<file path="config.mk">
export PLATFORM = ihp-sg13g2
export DESIGN_NAME = spi_txn_arbiter_flat
export DESIGN_NICKNAME = d
export VERILOG_FILES = /design/src/rtl/spi_txn_arbiter_if.sv /design/src/rtl/spi_txn_arbiter.sv /design/src/flat_wrapper.sv
export SDC_FILE = /design/constraint.sdc
export NUM_CORES = 1
export LEC_CHECK = 0
export BUFFER_PORTS_ARGS = -buffer_cell sg13g2_buf_2
export CORE_UTILIZATION = 45
export CTS_CLUSTER_DIAMETER = 120
export DETAILED_ROUTE_END_ITERATION = 8
export PLACE_DENSITY = 0.77
export SLEW_MARGIN = 10
export SYNTH_ARGS = -nofsm -noshare
export SYNTH_HDL_FRONTEND = slang
export SYNTH_SLANG_ARGS = --single-unit
</file>
<file path="constraint.sdc">
create_clock -name clk -period 1.1 [get_ports clk]
set_input_delay 0.33 -clock clk [delete_from_list [all_inputs] [get_ports clk]]
set_output_delay 0.33 -clock clk [all_outputs]
set_load 0.01 [all_outputs]
</file>
<file path="src/rtl/spi_txn_arbiter_if.sv">
// Requester-side and byte-engine-side signals of the SPI transaction arbiter.
// The slave modport is the arbiter's view. The master modport is the requester/engine view.
interface spi_txn_arbiter_if #(
  parameter int N_REQ = 4
);
  logic [N_REQ-1:0]   req;
  logic [N_REQ*8-1:0] tx_data;
  logic [N_REQ-1:0]   tx_last;
  logic [N_REQ-1:0]   tx_valid;
  logic [N_REQ-1:0]   tx_ready;
  logic [7:0]         rx_data;
  logic [N_REQ-1:0]   rx_valid;
  logic [N_REQ-1:0]   grant;
  logic               busy;
  logic               eng_start;
  logic [7:0]         eng_tx;
  logic               eng_done;
  logic [7:0]         eng_rx;
  logic [N_REQ-1:0]   cs_n;

  modport slave (
    input  req, tx_data, tx_last, tx_valid, eng_done, eng_rx,
    output tx_ready, rx_data, rx_valid, grant, busy, eng_start, eng_tx, cs_n
  );

  modport master (
    output req, tx_data, tx_last, tx_valid, eng_done, eng_rx,
    input  tx_ready, rx_data, rx_valid, grant, busy, eng_start, eng_tx, cs_n
  );
endinterface

</file>
<file path="src/rtl/spi_txn_arbiter.sv">
// Round-robin arbiter that lets N_REQ requesters share one SPI byte engine.
// Latency: chip select is asserted 1 cycle after a request. The owner is stalled via tx_ready; there is no preemption.
module spi_txn_arbiter #(
  parameter int N_REQ     = 4,
  parameter int SETUP_CYC = 2,
  parameter int GAP_CYC   = 2
) (
  input  logic clk,
  input  logic rst,
  spi_txn_arbiter_if.slave bus
);

  localparam int PW = (N_REQ > 1) ? $clog2(N_REQ) : 1;

  typedef enum logic [2:0] {IDLE, SETUP, XFER, WAIT, GAP} state_t;

  state_t           state, state_nxt;
  logic [PW-1:0]    rr_ptr, owner, winner;
  logic [PW:0]      idx_w;
  logic             found;
  logic [7:0]       cnt;
  logic             last_q;
  logic [7:0]       eng_tx_q, rx_data_q;
  logic             eng_start_q;
  logic [N_REQ-1:0] rx_valid_q;
  logic [N_REQ-1:0] own_oh;
  logic [7:0]       own_dat;
  logic             own_last, own_req, own_vld, hs;

  // Rotating priority: the first requester at or above rr_ptr wins, with wrap-around.
  always_comb begin
    winner = rr_ptr;
    found  = 1'b0;
    idx_w  = '0;
    for (int k = 0; k < N_REQ; k++) begin
      idx_w = {1'b0, rr_ptr} + (PW+1)'(k);
      if (idx_w >= (PW+1)'(N_REQ)) idx_w = idx_w - (PW+1)'(N_REQ);
      if (!found && bus.req[idx_w[PW-1:0]]) begin
        found  = 1'b1;
        winner = idx_w[PW-1:0];
      end
    end
  end

  always_comb begin
    own_oh   = '0;
    own_dat  = '0;
    own_last = 1'b0;
    own_req  = 1'b0;
    own_vld  = 1'b0;
    for (int i = 0; i < N_REQ; i++) begin
      if (owner == PW'(i)) begin
        own_oh[i] = 1'b1;
        own_dat   = bus.tx_data[i*8 +: 8];
        own_last  = bus.tx_last[i];
        own_req   = bus.req[i];
        own_vld   = bus.tx_valid[i];
      end
    end
  end

  assign hs = (state == XFER) && own_vld;

  always_ff @(posedge clk) begin
    if (rst) state <= IDLE;
    else     state <= state_nxt;
  end

  // A handshake in XFER wins over a dropped request. Once a byte is launched it always completes.
  always_comb begin
    state_nxt = state;
    unique case (state)
      IDLE:    if (|bus.req) state_nxt = SETUP;
      SETUP:   if (!own_req) state_nxt = GAP;
               else if (cnt == 8'd0) state_nxt = XFER;
      XFER:    if (hs) state_nxt = WAIT;
               else if (!own_req) state_nxt = GAP;
      WAIT:    if (bus.eng_done) state_nxt = (last_q || !own_req) ? GAP : XFER;
      GAP:     if (cnt == 8'd0) state_nxt = IDLE;
      default: state_nxt = IDLE;
    endcase
  end

  always_ff @(posedge clk) begin
    if (rst) begin
      rr_ptr      <= '0;
      owner       <= '0;
      cnt         <= '0;
      last_q      <= 1'b0;
      eng_tx_q    <= '0;
      rx_data_q   <= '0;
      rx_valid_q  <= '0;
      eng_start_q <= 1'b0;
    end else begin
      eng_start_q <= hs;
      rx_valid_q  <= '0;
      if (state == IDLE && found) owner <= winner;
      if (hs) begin
        eng_tx_q <= own_dat;
        last_q   <= own_last;
      end
      if (state == WAIT && bus.eng_done) begin
        rx_data_q  <= bus.eng_rx;
        rx_valid_q <= own_oh;
      end
      if (state_nxt == GAP && state != GAP) begin
        cnt    <= 8'(GAP_CYC - 1);
        rr_ptr <= (owner == PW'(N_REQ - 1)) ? '0 : owner + 1'b1;
      end else if (state_nxt == SETUP && state == IDLE) begin
        cnt <= 8'(SETUP_CYC - 1);
      end else if (cnt != 8'd0) begin
        cnt <= cnt - 8'd1;
      end
    end
  end

  always_comb begin
    bus.grant     = (state == SETUP || state == XFER || state == WAIT) ? own_oh : '0;
    bus.cs_n      = ~bus.grant;
    bus.tx_ready  = (state == XFER) ? own_oh : '0;
    bus.busy      = (state != IDLE);
    bus.eng_start = eng_start_q;
    bus.eng_tx    = eng_tx_q;
    bus.rx_data   = rx_data_q;
    bus.rx_valid  = rx_valid_q;
  end

endmodule

</file>
<file path="src/flat_wrapper.sv">
// flat-port wrapper written by rule: the top's interface ports become plain ports
module spi_txn_arbiter_flat 
#(
  parameter int N_REQ     = 4,
  parameter int SETUP_CYC = 2,
  parameter int GAP_CYC   = 2
)
  (clk, rst, bus_req, bus_tx_data, bus_tx_last, bus_tx_valid, bus_eng_done, bus_eng_rx, bus_tx_ready, bus_rx_data, bus_rx_valid, bus_grant, bus_busy, bus_eng_start, bus_eng_tx, bus_cs_n);
  spi_txn_arbiter_if #(.N_REQ(N_REQ)) bus_i ();
  input  logic clk;
  input  logic rst;
  input wire logic [$bits(bus_i.req)-1:0] bus_req;
  input wire logic [$bits(bus_i.tx_data)-1:0] bus_tx_data;
  input wire logic [$bits(bus_i.tx_last)-1:0] bus_tx_last;
  input wire logic [$bits(bus_i.tx_valid)-1:0] bus_tx_valid;
  input wire logic [$bits(bus_i.eng_done)-1:0] bus_eng_done;
  input wire logic [$bits(bus_i.eng_rx)-1:0] bus_eng_rx;
  output wire logic [$bits(bus_i.tx_ready)-1:0] bus_tx_ready;
  output wire logic [$bits(bus_i.rx_data)-1:0] bus_rx_data;
  output wire logic [$bits(bus_i.rx_valid)-1:0] bus_rx_valid;
  output wire logic [$bits(bus_i.grant)-1:0] bus_grant;
  output wire logic [$bits(bus_i.busy)-1:0] bus_busy;
  output wire logic [$bits(bus_i.eng_start)-1:0] bus_eng_start;
  output wire logic [$bits(bus_i.eng_tx)-1:0] bus_eng_tx;
  output wire logic [$bits(bus_i.cs_n)-1:0] bus_cs_n;
  assign bus_i.req = bus_req;
  assign bus_i.tx_data = bus_tx_data;
  assign bus_i.tx_last = bus_tx_last;
  assign bus_i.tx_valid = bus_tx_valid;
  assign bus_i.eng_done = bus_eng_done;
  assign bus_i.eng_rx = bus_eng_rx;
  assign bus_tx_ready = bus_i.tx_ready;
  assign bus_rx_data = bus_i.rx_data;
  assign bus_rx_valid = bus_i.rx_valid;
  assign bus_grant = bus_i.grant;
  assign bus_busy = bus_i.busy;
  assign bus_eng_start = bus_i.eng_start;
  assign bus_eng_tx = bus_i.eng_tx;
  assign bus_cs_n = bus_i.cs_n;
  spi_txn_arbiter #(.N_REQ(N_REQ), .SETUP_CYC(SETUP_CYC), .GAP_CYC(GAP_CYC)) u_core (.clk(clk), .rst(rst), .bus(bus_i));
endmodule
</file>
-- After elaboration in Yosys (flattened, before gate mapping)
Index checks and enable logic that the tools add are counted.
- bits in registers: 37
- logic and storage cells: 118
- output and inout bits: 34
- input bits: 55
- equality and inequality tests: 10
- add/subtract/negate cells: 9
- mux-type cells: 55
- order comparisons: 8
- bitwise logic cells: 2
- reductions and logical operators: 24
- operators with widths (operator ; count):
    8-bit 2-to-1 mux ; 4
    1-bit 2-to-1 mux ; 27
    3-bit 2-to-1 mux ; 8
    2-bit 2-to-1 mux ; 9
    3-bit one-hot mux with 5 select lines ; 1
    2-bit by 3-bit < comparator with 1-bit output (second input constant) ; 4
    3-bit greater-or-equal comparator (second input constant) ; 3
    1-bit binary-select mux with 2-bit select ; 4
    1-bit logical AND ; 8
    8-bit logical NOT ; 1
    4-bit 2-to-1 mux ; 2
    8-bit nonzero test ; 1
    2-bit by 1-bit subtractor with 2-bit output (second input constant) ; 4
    8-bit by 1-bit subtractor with 8-bit output (second input constant) ; 1
    2-bit by 2-bit adder with 3-bit output (second input constant) ; 2
    3-bit by 1-bit equality test with 1-bit output (second input constant) ; 2
    3-bit by 2-bit equality test with 1-bit output (second input constant) ; 2
    3-bit equality test (second input constant) ; 2
    3-bit nonzero test ; 2
    2-bit equality test (second input constant) ; 2
    1-bit logical NOT ; 4
    4-bit inverter ; 1
    4-bit OR reduction ; 1
    2-bit by 1-bit adder with 3-bit output (second input constant) ; 1
    10 further kinds ; 12

-- Depth between registers and ports, before layout
Gate-level depths: netlist of the first run.
- depth after elaboration: 15
- mapped depth: 6
- depth with buffers taken out: 5

-- Least setup slack after synthesis of the first run
No wires, ideal clock.
- kind: input -> register
- from: in bus_tx_valid[3]
- to: reg u_core.cnt[6]
- stages on the path: 5
- data arrival time: 1040 ps
- data required time: 975 ps
- path slack: -65 ps
- path buffers: 0
- library setup time: 125 ps
- path through: mux4_1 or4_1 a22oi_1 nand2b_2 a21oi_1
- word-level cells in the longest chain between the ends: 7
- RTL lines (item ; line ; text):
    start: declaration ; flat_wrapper.sv:15 ; input wire logic [$bits(bus_i.tx_valid)-1:0] bus_tx_valid;
    1-bit 2-to-1 mux * ; spi_txn_arbiter.sv:52 ; if (owner == PW'(i)) begin
    1-bit logical AND * ; spi_txn_arbiter.sv:62 ; assign hs = (state == XFER) && own_vld;
    3-bit 2-to-1 mux * ; spi_txn_arbiter.sv:76 ; XFER: if (hs) state_nxt = WAIT;
    3-bit one-hot mux with 5 select lines * ; spi_txn_arbiter.sv:72 ; unique case (state)
    3-bit by 1-bit equality test with 1-bit output or 3-bit equality test (tied branches) ; spi_txn_arbiter.sv:109, spi_txn_arbiter.sv:106 ;
    1-bit logical AND, on equally long branches ; spi_txn_arbiter.sv:109, spi_txn_arbiter.sv:106 ;
    3-bit OR reduction (no line) * ; n/a ;
    end signal: assignment ; spi_txn_arbiter.sv:107 ; cnt <= 8'(GAP_CYC - 1);
    end signal: assignment ; spi_txn_arbiter.sv:110 ; cnt <= 8'(SETUP_CYC - 1);
    end signal: assignment ; spi_txn_arbiter.sv:112 ; cnt <= cnt - 8'd1;
    end: declaration ; spi_txn_arbiter.sv:21 ; logic [7:0] cnt;
Mark *: on every way between the ends. The rest lies on a longest branch, timed or not.
A chain may end at the register's enable or synchronous reset.

-- Worst setup path after layout of the first run
- from: reg u_core.state[1]
- to: out bus_cs_n[0]
- word-level cells in the longest chain between the ends: 5
- RTL lines (item ; line ; text):
    start: declaration ; spi_txn_arbiter.sv:17 ; state_t state, state_nxt;
    start signal: assignment ; spi_txn_arbiter.sv:66 ; else state <= state_nxt;
    3-bit by 1-bit equality test with 1-bit output or 3-bit by 2-bit equality test with 1-bit output (tied branches) ; spi_txn_arbiter.sv:118 ; bus.grant = (state == SETUP || state == XFER || state == WAIT) ? own_oh : '0;
    1-bit logical OR ; spi_txn_arbiter.sv:118 ;
    1-bit logical OR * ; spi_txn_arbiter.sv:118 ;
    4-bit 2-to-1 mux * ; spi_txn_arbiter.sv:118 ;
    4-bit inverter * ; spi_txn_arbiter.sv:119 ; bus.cs_n = ~bus.grant;
    end: declaration ; flat_wrapper.sv:25 ; output wire logic [$bits(bus_i.cs_n)-1:0] bus_cs_n;
Marked as above.

==> results of run 1 <==
-- Yosys cell counts, types with 2 or more instances --
cell       n
nor3_1    11
or2_1      3
or3_1      2
inv_1     12
nor4_1     5
mux4_1    11
nand3_1    2
buf_1     10
o21ai_1    4
a21o_1     3
nand2_1   39
nor2b_1    7
a221oi_1   2
nor2_1    21
a21oi_1   33
nand2b_1   7
dfrbpq_1  37
a22oi_1    3
-- registers in the layout (all words and copies together) (netlist names) --
signal and cells:
u_core.bus.eng_start 1, u_core.bus.eng_tx 8, u_core.owner 2, u_core.bus.rx_data 8
u_core.rr_ptr 2, u_core.bus.rx_valid 4, u_core.state 3, u_core.last_q 1
u_core.cnt 8
-- cell families after synthesis --
family / Yosys count / synth area share, %
multiplexers: 11 / 11.2
flip-flops: 37 / 48.3
XOR/XNOR: 1 / 0.387
buffers and inverters: 24 / 5.27
AO/OA/AOI/OAI: 45 / 11.6
other: 1 / 0.194
AND/OR/NAND/NOR: 103 / 23.0
-- layout by cell type, fill, tap and decap left out, types with 2 or more instances in the layout --
cell      instances
buf_1            40
tiehi            37
nand2_1          29
buf_2           100
nor2b_1           5
nor2b_2           2
nand2b_2          4
nor2_1           11
nor4_1            4
a21oi_1          19
a221oi_1          2
nor3_1            7
nand2b_1          4
nor2_2           10
a21o_1            3
or3_1             2
mux4_1           11
buf_8             9
buf_4            10
dfrbpq_1         33
nor3_2            4
nand3_1           2
inv_1            15
a21oi_2          14
dfrbpq_2          4
o21ai_1           4
nand2_2          10
a22oi_1           3
or2_1             2
-- routing by layer --
metal / vias up / global-route usage [%] / wire length [um] / share of wire (%)
Metal2: 978 / 21.8 / 5260 / 57
Metal3: 53 / 12.1 / 3760 / 41
Metal5: - / 0 / 0 / 0
Metal1: 1150 / - / - / -
Metal4: 0 / 0.180 / 260 / 2.8
-- worst max-delay path by stage --
| stage | from | to | depth (start not counted) |
|---|---|---|---|
| after floorplan | bus_tx_valid[3] | u_core.cnt[6] | 5 |
| after global placement | bus_tx_valid[3] | u_core.cnt[6] | 7 |
| after detailed placement | bus_tx_valid[1] | u_core.cnt[2] | 7 |
| after CTS | u_core.state[1] | bus_cs_n[0] | 6 |
| after global routing | u_core.state[1] | bus_cs_n[0] | 6 |
| final | u_core.state[1] | bus_cs_n[0] | 6 |
-- where the power goes --
group | switching, mW | total [mW] | internal, mW
registers | 0.0914 | 2.15 | 2.06
logic | 0.997 | 2.18 | 1.19
clock network | 0.306 | 0.613 | 0.307
total | 1.39 | 4.95 | 3.56
-- area by class of cell --
| type | instances | area [um^2] | share of cell area [%] |
|---|---|---|---|
| inverter | 12 | 65.3 | 1.15 |
| multi-input combinational | 160 | 1950 | 34.3 |
| tie | 37 | 269 | 4.73 |
| clock buffer | 9 | 131 | 2.30 |
| clock inverter | 3 | 16.3 | 0.288 |
| timing repair buffer | 150 | 1420 | 25.1 |
| sequential | 37 | 1820 | 32.1 |
-- through the flow --
| stage | instances | setup TNS, ps | setup slack (ps) |
|---|---|---|---|
| 2_1_floorplan | 258 | -424 | -63.8 |
| 3_3_place_gp | 377 | -2300 | -158 |
| 3_5_place_dp | 377 | -2720 | -176 |
| 4_1_cts | 408 | -2790 | -164 |
| 5_1_grt | 408 | -5830 | -265 |
| 6_report | 408 | -3550 | -175 |
-- critical path: cells and delay by family, from the launching register on --
kind	cells	cell delay, ps
buffers and inverters	3	230
and+or+nand+nor	3	310
DFF	1	190
-- repair_timing --
item | in CTS | in global routing
hold buffers | 0 | 0
setup endpoints to repair | 24 | 45
setup buffers | 19 | 3
resized for setup | 36 | 37
pin swaps | 9 | 9
endpoints found under the hold margin | 0 | 0
==> results.md, run 1 <==
- Status: finished, violations left
- Failing checks: negative setup slack
- Clock buffer count from CTS: 9
- Crit path kind: reg2out
- CTS max path bufs: 2
- RR Startpoint: u_core.owner[1]
- # fillers: between 300 and 400
- FF+latch count, synth: 37
- Worst-path maximum fanout: 4
- DRT Wirelength: between 9 and 10 mm
- Maxcap violations: 0
- Critical path required time: roughly 770 ps
- Via density: about 5.3
- Dpl cell area: about 0.005 mm^2
- Pwr per Cell Area: 873 mW/mm^2
- Cell Area, Synth: 0.00375 mm^2
- Top FF cell, synth: dfrbpq_1
- Area contributors post-synth: dfrbpq_1 (48%), mux4_1 (11%), a21oi_1 (8.0%)
- First-pass GRT wire length: between 10 and 15 mm
- Router iterations before antenna repair: 4
- CTS tree: done
- Vias: ~2200
- Die Height: 126 um
- Vias in the first global route: roughly 2200
- Hold endpoint: u_core.bus.rx_data[3]
- Crit path DAT: about 950 ps
- Layout Utilization: 71.9%
- DIE WIDTH: approximately 130 um
- Final nets: 462
- Reg2reg path depth: 7
- Initial antenna violation count: 0
- CTS clk-pin slew, worst paths: 40 ps
- Fmax: 784 MHz
- Crit path largest cell delay: around 190 ps
- Synth area leader: dfrbpq_1
- Std cell rows: 23
- Slew at the pin with the worst max-slew slack: ~310 ps
- Largest net degree at the start of global routing: 9
- Tot Pwr: around 5 mW
- IO Pins: roughly 90
- Detailed-route DRC error count: 0
- Seq/Total Area, Yosys: 48.3%
- GRT Total Usage: under 10%
- Crit. End Element: output pin
- Hold Fails Final Rpt: 0
- Pleak: roughly 180 nW
- Final Instance Area: approximately 0.0057 mm^2
- RSZ-0062 raised after global routing: true
- Crit path top cell by count: buf_2
- Root Buffer: buf_4
- YS warnings: 1
- Share of the synthesized area in the top cell type: between 40 and 50%
- CP cell instances: buf_2 > nor2_2 > or2_2 > nor3_2 > inv_1 > buf_2
- Gate Count Post-Synth: 222
- Wire length per cell: roughly 23 um
- Final-report max-slew violation count: 0
- Flop-to-flop setup slack: -170 ps
- Hold WS: approximately 280 ps
- Clock sink count: 37
- Starting Density: a little under half
- WHS Path Cells: 3
- Core area: a little under 0.008 mm^2
- Final Critical Period: 1280 ps
- Layout Skew: roughly 10 ps
- Pins over their fanout limit: 0
- DRT iter0 DRCs: 92
- Hold Path Class: in2reg
- Period Utilization, post-route: 116%
- Final setup margin: -175 ps
- Number of distinct library cells after synthesis: 28
- Maximum vdd drop: approximately 14 mV
- Max stage delay cell, worst path: dfrbpq_1
- Crit path launch type: register
- Max_slew headroom: approximately 87%
- Syn Area/Cell: 16.9 um^2
- # setup viols final: 36
- Post-route ant nets: 0
- Tap cells: 0
- Ant. Diodes: 0
- Grt ovf: 0
- IO Port Bufs: 88
- Hold Path Origin: bus_eng_rx[3]
- Clock Latency Late Sink: between 200 and 250 ps
- Share of cells above drive strength 1: 41.7%
- Die Area: ~0.016 mm^2
- Layout area overhead: 51.2%
- GPL Wtd Cong: about 0.48
- Final HPWL DP: between 7 and 8 mm
- H-tree Lvls: 3
- RR Endpoint: u_core.cnt[5]
Power figures use the tool's default switching activity.
==> run 2, diff against run 1 <==
RECOVER_POWER = 100   (was not set)
==> results.md, run 2 (synthesis results as in run 1) <==
- Status: finished, violations left
- Failing checks: negative setup slack
- Clock sink count: 37
- Global routing usage on Metal4: less than 1%
- Ant. Diodes: 0
- Final nets: 462
- RSZ-0062 raised after global routing: true
- DRT Wirelength: about 9.3 mm
- Crit path DAT: 1380 ps
- Sw Ratio: 28.2%
- Commonest non-fill, non-tap cell in the layout: buf_2
- Metal2 GRT Util: 21.8%
- Crit. End Element: register
- Clock Latency Late Sink: ~230 ps
- Logic pwr share: ~44%
- Placed Instances: roughly 380
- IO Port Bufs: approximately 90
- Maxcap violations: 0
- Final std cells w/o fill: roughly 400
- Core area: about 0.0079 mm^2
- DRT iter0 DRCs: between 100 and 150
- CTS clk-pin slew, worst paths: about 50 ps
- CP cell instances: buf_8 > mux4_1 > or4_1 > a22oi_1 > buf_2 > nand2b_2 > nor2_2
- Crit path largest cell delay: approximately 250 ps
- IO Pins: a little under 90
- Period Utilization, post-route: 116%
- Most used routing layer: Metal2
- Hold Fails Final Rpt: 0
- Clock power frac: 12.4%
- Die Height: 126 um
- Clock buffer count from CTS: 9
- Setup_tns: -3630 ps
- Std cell rows: 23
- Most frequent cells in the layout: buf_2 (78), buf_1 (62), tiehi (37)
- Starting Density: between 40 and 50%
- Share of cells above drive strength 1: between 30% and 40%
- Initial antenna violation count: 0
- Tot Pwr: just under 5 mW
- # setup viols final: 36
- Grt ovf: 0
- Final HPWL DP: about 7.1 mm
- Crit path launch type: register
- Fmax: 784 MHz
- Psw: about 1.4 mW
- Root Buffer: buf_4
- GPL Wtd Cong: between 0.4 and 0.5
- Maximum vdd drop: around 14 mV
- Pleak: about 180 nW
- Post-route ant nets: 0
- Pins over their fanout limit: 0
- H-tree Lvls: 3
- Slew at the pin with the worst max-slew slack: around 320 ps
- DIE WIDTH: ~130 um
- Pwr per Cell Area: 878 mW/mm^2
- Sequential power share: a little over two fifths
- Layout area overhead: 50.2%
- Layout Skew: around 10 ps
- CTS tree: done
- Largest net degree at the start of global routing: 9
- Via density: between 5 and 6
- GRT Total Usage: a little over 8%
- Final setup margin: -176 ps
- Max stage delay cell, worst path: mux4_1
- Final-report max-slew violation count: 0
- Max_slew headroom: around 87%
- Die Area: around 0.016 mm^2
- Int Power: 3.55 mW
- Tap cells: 0
- Layout Utilization: 71.4%
- Crit path kind: reg2reg
- Detailed-route DRC error count: 0
- CTS max path bufs: 2
- Vias in the first global route: around 2200
- Vias: 2185
- First-pass GRT wire length: ~14 mm
- Hold Path Class: in2reg
- Worst-path maximum fanout: 6
- Final Critical Period: approximately 1300 ps
- Metal3 global-route usage: approximately an eighth
- Critical path required time: 1210 ps
- Router iterations before antenna repair: 4
- # fillers: between 300 and 400
- Wire length per cell: ~23 um
## run 2: cell count changes in the layout (fill, tap and decap cells not counted)
cell / before / now
buf_1: 40 / 62
buf_2: 100 / 78
## run 2: repair_timing
| item | 4_1_cts | 5_1_grt |
|---|---|---|
| setup endpoints to repair | 24 | 45 |
| hold buffers | 0 | 0 |
| hold endpoints to repair | 0 | 0 |
| resized for setup | 36 | 37 |
| setup buffers | 19 | 3 |
| pin swaps | 9 | 9 |
## run 2: final timing paths
| path | depth (start not counted) | endpoint | from | slack, ps |
|---|---|---|---|---|
| worst max-delay path | 7 | u_core.cnt[5] | u_core.owner[1] | -180 |
| worst min-delay path | 3 | u_core.bus.rx_data[3] | bus_eng_rx[3] | 280 |
| worst max register to register | 7 | u_core.cnt[5] | u_core.owner[1] | -180 |
| worst min register to register | 2 | u_core.bus.rx_data[3] | u_core.bus.rx_data[3] | 300 |
## run 2: critical path, delay by kind of cell, from the launching register on
family                 cells  cell delay [ps]
AOI/OAI and AO/OA          1               80
buffers and inverters      2              210
and+or+nand+nor            3              400
muxes                      1              250
DFF                        1              210
## run 2: metal layers
layer   part of all wire [%]  vias up  routed length, um
Metal3                    40       45               3730
Metal5                     0        -                  0
Metal2                    58      991               5340
Metal1                     -     1149                  -
Metal4                   2.0        0                182
## run 2: metrics by stage
stage          hold WS, ps  instance area (um^2)  setup WS [ps]
2_1_floorplan          285                  4020          -63.8
6_report               276                  5630           -176
3_5_place_dp           289                  5020           -176
4_1_cts                269                  5500           -164
5_1_grt                255                  5630           -265
3_3_place_gp           285                  5020           -158
## run 2: power by group through the flow
stage	sequential, mW	clock [mW]	combinational, mW
after global routing	2.17	0.689	2.38
after CTS	2.15	0.626	2.01
after floorplan	2.14	0	1.16
final	2.15	0.612	2.18
after global placement	2.16	0	1.60
after detailed placement	2.16	0	1.63
## run 2: cell type report
| class | count | area (um^2) | area share [%] |
|---|---|---|---|
| clock buffers | 9 | 131 | 2.32 |
| clock inverters | 3 | 16.3 | 0.290 |
| inverters | 12 | 65.3 | 1.16 |
| multi-input cells | 160 | 1950 | 34.6 |
| flip-flops and latches | 37 | 1820 | 32.3 |
| tie cells | 37 | 269 | 4.77 |
| repair buffers | 150 | 1380 | 24.6 |
==> run 3, diff against run 2 <==
CELL_PAD_IN_SITES_DETAIL_PLACEMENT = 1   (was not set)
CELL_PAD_IN_SITES_GLOBAL_PLACEMENT = 1   (was not set)
CORE_UTILIZATION = 35   (was 45)
PLACE_DENSITY = not set   (was 0.77)
PLACE_DENSITY_LB_ADDON = 0.1   (was not set)
==> results.md, run 3 (synthesis results as in run 1) <==
- Status: finished, violations left
- Failing checks: negative setup slack
- Layout Skew: between 3 and 4 ps
- CP delay by family, top: buffers and inverters
- Dpl cell area: between 0.005 and 0.006 mm^2
- Tap cells: 0
- Pleak: about 290 nW
- Hold Fails Final Rpt: 0
- Final std cells w/o fill: about 430
- CTS tree: done
- Max_slew headroom: between 80 and 90%
- DIE WIDTH: approximately 140 um
- First-pass GRT wire length: 15.8 mm
- Router iterations before antenna repair: 5
- Root Buffer: buf_4
- Initial antenna violation count: 0
- # setup viols final: 31
- Clock sink count: 37
- Crit path kind: reg2out
- H-tree Lvls: 3
- Final Instance Area: around 0.006 mm^2
- Std cell rows: 27
- Via density: ~5.1
- Critical path required time: roughly 770 ps
- Vias in the first global route: ~2400
- Period Utilization, post-route: 116%
- GRT Total Usage: around 7.5%
- Pins over their fanout limit: 0
- Commonest non-fill, non-tap cell in the layout: buf_2
- # fillers: 733
- Wire length per cell: 24.7 um
- Final HPWL DP: 8.07 mm
- CP cell instances: buf_8 > buf_8 > nand2b_2 > buf_1 > nor2_2 > inv_1 > buf_2
- CTS max path bufs: 2
- CTS clk-pin slew, worst paths: around 40 ps
- Clock buffer count from CTS: 9
- Worst-path maximum fanout: 6
- Placed Instances: around 390
- RSZ-0062 raised after global routing: true
- Max stage delay cell, worst path: dfrbpq_2
- Vias: between 2000 and 2500
- IO Pins: 89
- DRT Wirelength: roughly 11 mm
- Most frequent cells in the layout: buf_2 (81), buf_1 (75), tiehi (37)
- Setup_tns: -3170 ps
- Crit path DAT: roughly 950 ps
- IO Port Bufs: slightly below 90
- Layout area overhead: 57.2%
- Final nets: roughly 480
- Worst path buffer plus inverter count: 5
- Crit path largest cell delay: approximately 200 ps
- Share of cells above drive strength 1: a little under two fifths
- DRT iter0 DRCs: 88
- Grt ovf: 0
- Final Critical Period: between 1000 and 1500 ps
- Final setup margin: -179 ps
- Maxcap violations: 0
- Post-route ant nets: 0
- Ant. Diodes: 0
- GPL Wtd Cong: between 0.5 and 0.6
- Core area: 0.0105 mm^2
- Crit path launch type: register
- Clock Latency Late Sink: ~230 ps
- Starting Density: a little over a third
- Hold Path Class: in2reg
- Die Height: 139 um
- Pwr per Cell Area: 882 mW/mm^2
- Hold WS: 270 ps
- Slew at the pin with the worst max-slew slack: roughly 290 ps
- Final-report max-slew violation count: 0
- Largest net degree at the start of global routing: 9
- Crit. End Element: output pin
- Detailed-route DRC error count: 0
- Crit path top cell by count: buf_8
- Hold_buf cts: 0
- Die Area: 0.0192 mm^2
- Fmax: about 780 MHz
- Maximum vdd drop: roughly 8 mV
- Tot Pwr: about 5.2 mW
[run 3: changes by cell type in the layout (fill, tap and decap cells not counted), sizes merged]
cell  before  now
buf      159  179
[run 3: metrics by stage]
step | utilization (%) | setup WS, ps
final | 56.0 | -179
after global routing | 56.0 | -252
after CTS | 53.6 | -170
after detailed placement | 48.8 | -223
after global placement | 48.8 | -182
after floorplan | - | -63.8
[run 3: power breakdown]
part	switching (mW)	internal [mW]
Combinational	1.07	1.33
Sequential	0.103	2.06
Clock	0.324	0.308
[run 3: layout make-up]
class	instances	area, um^2	area share, %
Multi-Input combinational cell	160	1960	33.2
Sequential cell	37	1820	30.9
Timing Repair Buffer	170	1630	27.7
Tie cell	37	269	4.55
Clock buffer	9	131	2.22
Inverter	12	68.9	1.17
Clock inverter	3	16.3	0.277
[run 3: path summary, 6_finish.rpt]
check	end	cells after the start	startpoint	slack (ps)
setup / recovery	bus_cs_n[2]	7	u_core.owner[0]	-180
hold / removal	u_core.bus.rx_data[2]	3	bus_eng_rx[2]	270
setup reg to reg	u_core.rr_ptr[1]	7	u_core.owner[1]	-160
hold reg to reg	u_core.bus.rx_data[2]	2	u_core.bus.rx_data[2]	300
[run 3: metal layers]
metal / vias to the layer above / GRT usage, % / routed length (um)
Metal5: - / 0 / 10
Metal4: 2 / 0.0972 / 189
Metal3: 32 / 10.8 / 4170
Metal2: 939 / 20.3 / 6200
Metal1: 1193 / - / -
[run 3: repair_timing]
item | in CTS | in global routing
setup endpoints to repair | 26 | 48
setup buffers | 22 | 9
endpoints found under the hold margin | 0 | 0
pin swaps | 7 | 10
gates resized for setup | 35 | 53
[run 3: worst register-to-register path: cells and delay by family (launching register included)]
family,cells,stage delay (ps)
compound gates,2,260
mux,1,240
simple gates,2,220
buf+inv,2,210
flops,1,210
